[src/rtl/transpose_pingpong_buffer.sv]
// Ping-pong N x N transposer: rows are written into one bank while
// columns are read from the other, giving one beat per cycle sustained.
module transpose_pingpong_buffer #(
  parameter int DATA_WIDTH     = 16,
  parameter int SYSTOLIC_WIDTH = 4
) (
  input  logic                                 clk,
  input  logic                                 rst_sync,
  input  logic                                 in_valid,
  output logic                                 in_ready,
  input  logic [SYSTOLIC_WIDTH*DATA_WIDTH-1:0] in_data,
  input  logic                                 in_rev,
  input  logic                                 flush,
  output logic                                 out_valid,
  input  logic                                 out_ready,
  output logic [SYSTOLIC_WIDTH*DATA_WIDTH-1:0] out_data,
  output logic                                 out_last,
  output logic [1:0]                           level
);

  localparam int N  = SYSTOLIC_WIDTH;
  localparam int W  = DATA_WIDTH;
  localparam int CW = $clog2(N);
  localparam logic [CW-1:0] LAST = CW'(N - 1);

  logic [N*W-1:0] mem [2][N];
  logic [1:0]     full;
  logic [1:0]     rev;
  logic           wr_bank;
  logic           rd_bank;
  logic [CW-1:0]  row_cnt;
  logic [CW-1:0]  col_cnt;
  logic [CW-1:0]  rd_col;
  logic [N*W-1:0] col_data;
  logic [N*W-1:0] hold;
  logic           in_fire;
  logic           out_fire;

  assign in_ready  = !full[wr_bank];
  assign out_valid = full[rd_bank];
  assign in_fire   = in_valid && in_ready && !flush;
  assign out_fire  = out_valid && out_ready;
  assign out_last  = out_valid && (col_cnt == LAST);
  assign level     = {1'b0, full[0]} + {1'b0, full[1]};
  assign rd_col    = rev[rd_bank] ? LAST - col_cnt : col_cnt;

  always_comb begin
    col_data = '0;
    for (int r = 0; r < N; r++) begin
      col_data[r*W +: W] = mem[rd_bank][r][int'(rd_col)*W +: W];
    end
  end

  // Hold the last emitted column while no bank is ready to drain
  assign out_data = out_valid ? col_data : hold;

  always_ff @(posedge clk) begin
    if (rst_sync) begin
      for (int b = 0; b < 2; b++) begin
        for (int r = 0; r < N; r++) begin
          mem[b][r] <= '0;
        end
      end
      full    <= '0;
      rev     <= '0;
      wr_bank <= 1'b0;
      rd_bank <= 1'b0;
      row_cnt <= '0;
      col_cnt <= '0;
      hold    <= '0;
    end else begin
      if (flush) begin
        row_cnt <= '0;
      end else if (in_fire) begin
        mem[wr_bank][row_cnt] <= in_data;
        if (row_cnt == '0) begin
          rev[wr_bank] <= in_rev;
        end
        if (row_cnt == LAST) begin
          row_cnt       <= '0;
          full[wr_bank] <= 1'b1;
          wr_bank       <= !wr_bank;
        end else begin
          row_cnt <= row_cnt + 1'b1;
        end
      end
      if (out_fire) begin
        hold <= col_data;
        if (col_cnt == LAST) begin
          col_cnt       <= '0;
          full[rd_bank] <= 1'b0;
          rd_bank       <= !rd_bank;
        end else begin
          col_cnt <= col_cnt + 1'b1;
        end
      end
    end
  end

endmodule

[config.mk]
export PLATFORM = asap7
export DESIGN_NAME = transpose_pingpong_buffer
export DESIGN_NICKNAME = d
export VERILOG_FILES = /design/src/rtl/transpose_pingpong_buffer.sv
export SDC_FILE = /design/constraint.sdc
export NUM_CORES = 1
export LEC_CHECK = 0
export ABC_AREA = 1
export ABC_CLOCK_PERIOD_IN_PS = 330
export BUFFER_PORTS_ARGS = -buffer_cell BUFx2_ASAP7_75t_R
export CAP_MARGIN = 20
export CORE_UTILIZATION = 56
export CORNER = TC
export CTS_CLUSTER_SIZE = 28
export DETAILED_ROUTE_END_ITERATION = 16
export MAX_ROUTING_LAYER = M5
export PLACE_DENSITY = 0.86
export SLEW_MARGIN = 10
export SYNTH_ARGS = -nofsm -noshare
export SYNTH_HDL_FRONTEND = slang
export SYNTH_SLANG_ARGS = --single-unit
[constraint.sdc]
# times in ps, capacitances in fF
create_clock -name clk -period 330 [get_ports clk]
set_input_delay 82.5 -clock clk [delete_from_list [all_inputs] [get_ports clk]]
set_output_delay 82.5 -clock clk [all_outputs]
set_load 0.5 [all_outputs]
==> results of run 1 <==
-- sequential cells by signal, indices dropped and copies added, names as in the netlist, named ones only --
register and flops:
rev 2, rd_bank 1, col_cnt 2, mem 512
wr_bank 1, row_cnt 2, hold 64, full 2
-- metal layers --
| layer | GRT usage, % | routed length, microns | vias up |
|---|---|---|---|
| M2 | 35.04 | 3923 | 18018 |
| M4 | 4.360 | 1877 | 224 |
| M7 | - | 0 | - |
| M5 | 2.288 | 287 | 0 |
| M1 | - | - | 12115 |
| M6 | - | 0 | 0 |
| M3 | 31.37 | 6056 | 2828 |
-- worst max path at each step --
stage	start	cells past startpoint	slack, ps	endpoint
6_report	rd_bank	10	-162	out_data[12]
5_1_grt	rd_bank	10	-172	out_data[37]
4_1_cts	rd_bank	10	-149	out_data[40]
3_5_place_dp	rd_bank	9	-42	out_data[26]
3_3_place_gp	rd_bank	9	-39	out_data[26]
2_1_floorplan	rd_bank	10	2	out_data[23]
-- cell families (layout without fill, tap and decap cells) --
family	after synthesis	count (layout)	share of synthesized area, %
buffers and inverters	699	1003	9.592
xor gates and xnor gates	3	3	0.1075
AOI/OAI and AO/OA	1306	1307	32.59
and+or+nand+nor	938	938	19.47
DFF	587	587	38.24
-- power by group through the flow --
stage / sequential [mW] / clock [mW] / combinational, mW
floorplan: 2.25 / 0 / 0.283
global placement: 2.25 / 0 / 0.351
detailed placement: 2.25 / 0 / 0.354
CTS: 2.18 / 1.60 / 0.375
global route: 2.17 / 1.66 / 0.421
finish: 2.17 / 1.62 / 0.413
-- synthesized netlist by cell type, drive strengths merged --
library cell	number	share of area (%)
OR3	64	1.3
NOR2	395	7.7
OR4	1	0.023
AO31	2	0.10
AND2	131	2.6
INV	403	4.0
AND3	6	0.12
AOI21	270	7.0
XOR2	3	0.11
NAND3	64	2.3
OA21	69	1.6
BUF	296	5.6
AO21	386	7.5
OAI22	192	6.3
DFFHQN	587	38
OAI21	387	10
NAND2	277	5.5
-- metrics by stage --
stage	hold WS, ps	util (%)	std cells	worst slack, ps	instance area [sq um]
6_report	1.218	64.43	4099	-162.1	511.0
5_1_grt	0.2608	64.43	4099	-172.1	511.0
4_1_cts	0.1892	62.81	4028	-148.9	498.1
3_5_place_dp	51.07	59.80	3926	-42.47	474.3
3_3_place_gp	50.62	59.80	3926	-39.11	474.3
2_1_floorplan	49.62	-	3533	2.192	452.0
-- cell type report --
cell class              count  area (sq um)
multi-input cells        2248         236.2
well taps                 261         7.611
clock inverters            12         1.050
repair buffers            543         63.90
fillers                  3540         282.1
clock buffers              44         12.85
flip-flops and latches    587         171.2
repair inverters            1        0.1458
inverters                 403         17.95
-- critical path, cell delays in order, from the launching register on --
cell and delay [ps]:
DFFHQNx1 65, BUFx3 28, NAND2x1 20, AOI21x1 20, BUFx6f 28, BUFx6f 32, OAI21x1 20, AOI21x1 19
NOR2x1 24, AOI21x1 14, BUFx2 21
-- what timing repair did --
| item | CTS | global route |
|---|---|---|
| setup endpoints to repair | 132 | 300 |
| endpoints found under the hold margin | 6 | 10 |
| hold buffers | 6 | 10 |
| pin swaps | 30 | 26 |
| gates resized for setup | 122 | 129 |
| setup buffers | 24 | 52 |
| cloned | 17 | 11 |
==> metrics, run 1 <==
synthesized area per cell=0.1267 sq um; sinks on the clock net=587; leakage power=545.3 nW; Final Hold Viols=0; syn_nets=3603; hold crit path type=in2reg; Netlist cell types=24; final setup violating endpoints=212; sw frac=25.31%; IO Port Bufs=138; Die Y=30.27 microns; Mapped Cells=3533; via count=33185; P_sw=1.065 mW; HP Start=in_data[43]; most frequent cells in the layout=DFFHQNx1, INVx1, OAI21x1; most common cell after layout, fill and taps aside=DFFHQNx1; Die W=30.27 microns; drt wl/cell=2.963 microns; final slew viol count=0; Reg power frac=51.6%; Tot Pwr=4.209 mW; Worst VDD drop=6.177 mV; Routability Congestion=0.7341; minimum clock period=492.1 ps; worst skew pair latency=108 ps; cell area after synthesis=447.6 sq um; Critical Path Source Type=flop; required time worst endpoint=248 ps; Seq cells post-synth=587; critical path class=reg2out; Clock Power Share=38.6%; num rows=104; nets=3884; I/O Pins=139; largest net degree at the start of global routing=79; vias per inst=8.096; layout cell share with drive strength beyond 1=22.41%; GRT overflow=0; cts bufs inserted=30; Warnings, synthesis=1; Antenna Violating Nets Remaining=0; R2R depth=13; CP Max Fanout=11; failing checks=setup timing; setup slack, reg-to-reg=-27 ps; r2r endpoint=hold[34]; first-pass GRT wire length=17130 microns; Worst-path clk slew=21 ps; vias in the first global route=28170; fmax=2032 MHz; Worst Tran Pin Value=177.2 ps; post-synthesis sequential area ratio=38.24%; power density over the cells=8238 mW/mm^2; Setup WS post-layout=-162.1 ps; TNS Setup=-11334 ps; worst-case clock buffer depth=3; CTS tree=built; internal power=3.144 mW; combinational share of power=9.8%; hold path depth=3; die footprint=916.4 sq um; clk_skew=12.96 ps; Initial Util=56.45%; reg2reg start=rd_bank; Worst EP arrival=410 ps; clk root buf=BUFx8; Hold Path End=mem[0][235]; drt pass-1 iters=6; Global Route Usage Sum=19.59%; Final HPWL DP=8808 microns; RSZ-0062 raised after global routing=true; synthesis-to-layout area growth=14.15%; max cap viols=0; outcome=finished with violations; Slew headroom=44.63%; drt drc=0; Final Cycle Share=149.1%; CP Capture Type=output pin; starting DRC count in detailed routing=753; ANT cells=0; Post-Route WL=12150 microns; H-tree Lvls=1; CORE AREA=793.0 sq um
(Power assumes the default switching activity.)
==> run 2, diff against run 1 <==
--- a/config.mk
+++ b/config.mk
@@ -6,15 +6,17 @@
 export NUM_CORES = 1
 export LEC_CHECK = 0
 export ABC_AREA = 1
-export ABC_CLOCK_PERIOD_IN_PS = 330
+export ABC_CLOCK_PERIOD_IN_PS = 620
 export BUFFER_PORTS_ARGS = -buffer_cell BUFx2_ASAP7_75t_R
 export CAP_MARGIN = 20
-export CORE_UTILIZATION = 56
+export CORE_ASPECT_RATIO = 0.75
+export CORE_MARGIN = 1
+export CORE_UTILIZATION = 60
 export CORNER = TC
 export CTS_CLUSTER_SIZE = 28
 export DETAILED_ROUTE_END_ITERATION = 16
 export MAX_ROUTING_LAYER = M5
-export PLACE_DENSITY = 0.86
+export PLACE_DENSITY = 0.88
 export SLEW_MARGIN = 10
 export SYNTH_ARGS = -nofsm -noshare
 export SYNTH_HDL_FRONTEND = slang
==> constraint.sdc (replaced) <==
# times in ps, capacitances in fF
create_clock -name clk -period 620 [get_ports clk]
set_input_delay 155 -clock clk [delete_from_list [all_inputs] [get_ports clk]]
set_output_delay 155 -clock clk [all_outputs]
set_load 0.5 [all_outputs]
==> metrics, run 2 (synthesis results as in run 1) <==
Slew headroom=15.26%; I/O Pins=139; most common cell after layout, fill and taps aside=DFFHQNx1; CORE AREA=739.5 sq um; sinks on the clock net=587; Die W=33.54 microns; top flop regs=mem: 512 flops, hold: 64 flops; ANT cells=0; starting DRC count in detailed routing=773; max FFs per register=512; vias in the first global route=26970; outcome=finished with violations; num rows=87; Worst Tran Pin Value=271.2 ps; Initial Util=60.53%; reg2reg start=wr_bank; hold-fix buffer count after cts=0; Die Y=25.65 microns; via count=31561; Final Hold Viols=0; Top reg by flops=mem; H-tree Lvls=1; Final Cycle Share=100.6%; Worst EP arrival=469 ps; hold crit path type=reg2reg; drt drc=0; die footprint=860.4 sq um; Final HPWL DP=7637 microns; vias per inst=8.407; CTS tree=built; Antenna Violating Nets Remaining=0; GRT overflow=0; IO Port Bufs=138; largest net degree at the start of global routing=93; post-layout util=63.00%; CP Capture Type=output pin; drt pass-1 iters=4; nets=3585; HP Start=mem[0][13]; CP Max Fanout=76; critical path class=reg2out; required time worst endpoint=465 ps; worst skew pair latency=109 ps; fmax=1603 MHz; Routability Congestion=0.6824; Critical Path Source Type=flop; cts bufs inserted=30; synthesis-to-layout area growth=4.081%; drt wl/cell=2.994 microns; Worst VDD drop=2.282 mV; most frequent cells in the layout=DFFHQNx1, INVx1, NOR2x1; Global Route Usage Sum=19.75%; minimum clock period=624.0 ps; first-pass GRT wire length=16350 microns; power density over the cells=4583 mW/mm^2; Finished Cell Area=465.9 sq um; max cap viols=0; layout cell share with drive strength beyond 1=14.82%; clk_skew=14.35 ps; Setup WS post-layout=-4.024 ps; final slew viol count=0; final setup violating endpoints=2; placed inst area=449.2 sq um; leakage power=447.4 nW; Worst-path clk slew=21 ps; clk root buf=BUFx8; failing checks=setup timing; worst-case clock buffer depth=3; Post-Route WL=11240 microns
## run 2: changes by cell type in the layout (fill, tap and decap cells not counted), sizes merged
cell / previous run / this run
AO21: 387 / 386
BUF: 587 / 293
CKINVDC: 0 / 2
INV: 416 / 407
## run 2: worst paths after layout
path,endpoint,slack (ps),cells past startpoint
hold reg to reg,mem[0][13],51,1
setup / recovery,out_data[30],-4,9
setup reg to reg,mem[1][232],134,8
hold / removal,mem[0][13],51,1
## run 2: critical path: stages (launching register included)
cell and delay (ps):
DFFHQNx3 86, BUFx6f 33, BUFx10 37, NAND2x1 31
OA21x2 28, OAI21x1 13, AOI21x1 22, NOR2x1 23
AOI21x1 14, BUFx2 21
## run 2: power breakdown
group | leakage (nW) | switching (mW) | internal (mW) | total (mW)
combinational | 299 | 0.130 | 0.0450 | 0.176
sequential | 129 | 0.0122 | 1.14 | 1.16
clock | 19.0 | 0.400 | 0.403 | 0.803
## run 2: per-stage QoR
stage                     hold WS [ps]  TNS (ps)  worst slack [ps]  total power, mW  std cells
after floorplan                  49.62         0             194.5            1.339       3533
after global placement           50.77         0             88.85            1.366       3674
after detailed placement         51.10         0             86.00            1.367       3674
after CTS                        51.23         0            0.2275            2.123       3733
after global routing             51.98    -42.30            -6.369            2.162       3754
final                            50.82    -4.835            -4.024            2.135       3754
## run 2: per-layer routing
metal  share of wire [%]  GRT usage, %  up-vias  wire (microns)
M7                     0             -        -               0
M6                     0             -        0               0
M5                   2.1         1.932        0             233
M4                    19         6.082      201            2103
M3                    44         27.69     2771            4996
M2                    35         39.00    17070            3907
M1                     -             -    11519               -
## run 2: layout make-up
type,count,area (sq um)
repair buffers,246,23.98
clock buffers,47,11.87
flip-flops and latches,587,171.2
inverters,403,17.83
clock inverters,6,1.021
well taps,218,6.357
fillers,3605,273.6
multi-input cells,2247,233.6
## run 2: timing repair
| action | CTS | global route |
|---|---|---|
| pin swaps | 2 | 15 |
| setup buffers | 6 | 19 |
| endpoints found under the setup margin | 64 | 64 |
| resized for setup | 8 | 20 |
| gates cloned | 0 | 2 |
==> run 3, diff against run 2 <==
--- a/config.mk
+++ b/config.mk
@@ -17,6 +17,8 @@
 export DETAILED_ROUTE_END_ITERATION = 16
 export MAX_ROUTING_LAYER = M5
 export PLACE_DENSITY = 0.88
+export SETUP_SLACK_MARGIN = 5.0
+export SKIP_CTS_REPAIR_TIMING = 1
 export SLEW_MARGIN = 10
 export SYNTH_ARGS = -nofsm -noshare
 export SYNTH_HDL_FRONTEND = slang
==> metrics, run 3 (synthesis results as in run 1) <==
CORE AREA=739.5 sq um; critical path class=reg2out; WP buf/inv=4; DP Worst Slack=86.00 ps; minimum clock period=626.4 ps; starting DRC count in detailed routing=666; placed inst area=449.2 sq um; Final Cycle Share=101.0%; largest net degree at the start of global routing=93; Critical Path Source Type=flop; Worst Tran Pin Value=299.6 ps; power density over the cells=4558 mW/mm^2; max FFs per register=512; vias in the first global route=26915; CP Capture Type=output pin; cts bufs inserted=30; crit-path max cell delay=85 ps; hold crit path type=reg2reg; CP max-delay cell=DFFHQNx2; Post-Route WL=11480 microns; max cap viols=0; final setup violating endpoints=15; num rows=87; leakage power=456.1 nW; CP Cell Sequence=BUFx3 > NAND2x2 > AOI21x1 > BUFx3 > BUFx16f > OAI21x1 > AOI21x1 > NOR2x1 > AOI21x1 > BUFx2; worst skew pair latency=107 ps; most frequent cells in the layout=DFFHQNx1, INVx1, NOR2x1; Worst EP arrival=471 ps; Slew headroom=6.387%; Finished Cell Area=469.4 sq um; H-tree Lvls=1; Antenna Violating Nets Remaining=0; post-route insts no fill=3773; clk root buf=BUFx8; # fillers=3555; layout cell share with drive strength beyond 1=15.36%; final slew viol count=0; worst-case clock buffer depth=3; required time worst endpoint=465 ps; sinks on the clock net=587; die footprint=860.4 sq um; nets=3604; # placed instances=3674; fmax=1596 MHz; Worst VDD drop=2.279 mV; IO Port Bufs=138; most common cell after layout, fill and taps aside=DFFHQNx1; Final Hold Viols=0; CTS tree=built; synthesis-to-layout area growth=4.856%; Die Y=25.65 microns; drt pass-1 iters=4; outcome=finished with violations; RSZ-0062 raised after global routing=true; ANT cells=0; Top reg by flops=mem; Global Route Usage Sum=19.73%; vias per inst=8.497; Setup WS post-layout=-6.374 ps; first-pass GRT wire length=16320 microns; Initial Util=60.53%; TNS Setup=-36.79 ps; Worst-path clk slew=22 ps; CP Max Fanout=39; drt wl/cell=3.042 microns; failing checks=setup timing; clk_skew=12.75 ps; CP delay by family, top=buffers and inverters; Routability Congestion=0.6824; I/O Pins=139; top flop regs=mem: 512 flops, hold: 64 flops; via count=32059; most frequent CP cell=AOI21x1; GRT overflow=0; Die W=33.54 microns; drt drc=0; Final HPWL DP=7637 microns
==> run 3: layout make-up <==
type | instances | area, sq um | share of cell area (%)
clock inverters | 6 | 1.021 | 0.2174
well taps | 218 | 6.357 | 1.354
multi-input cells | 2247 | 233.8 | 49.82
clock buffers | 47 | 11.87 | 2.528
flip-flops and latches | 587 | 171.2 | 36.48
inverters | 403 | 17.83 | 3.799
repair buffers | 265 | 27.24 | 5.802
==> run 3: per-layer routing <==
layer	up-vias	routed length, microns	GRT usage (%)
M1	11557	-	-
M2	17263	3925	38.96
M3	3010	5124	27.63
M4	229	2196	5.988
M5	0	231	2.093
M6	0	0	-
M7	-	0	-
==> run 3: final timing paths <==
check	from	to	slack (ps)	depth (start not counted)
setup / recovery	rd_bank	out_data[59]	-6	10
hold / removal	mem[0][13]	mem[0][13]	51	1
setup reg to reg	wr_bank	mem[1][232]	138	8
hold reg to reg	mem[0][13]	mem[0][13]	51	1
==> run 3: through the flow <==
stage                     power [mW]  util [%]  hold slack, ps
final                          2.139     63.47           50.91
after CTS                      2.122     62.49           51.23
after global routing           2.166     63.47           51.98
after global placement         1.366     60.75           50.77
after detailed placement       1.367     60.75           51.10
after floorplan                1.339         -           49.62
==> run 3: worst register-to-register path, stage by stage (launching register included) <==
cell	delay [ps]
DFFHQNx1	97
INVx4	32
NAND2x2	21
AOI21x1	54
NAND2x2	52
BUFx3	81
NOR2x1	79
NAND2x1	35
OAI21x1	16
==> run 3: where the power goes <==
part	switching, mW	total, mW	internal, mW
Clock	0.399	0.802	0.403
Combinational	0.132	0.180	0.0481
Sequential	0.0123	1.16	1.14
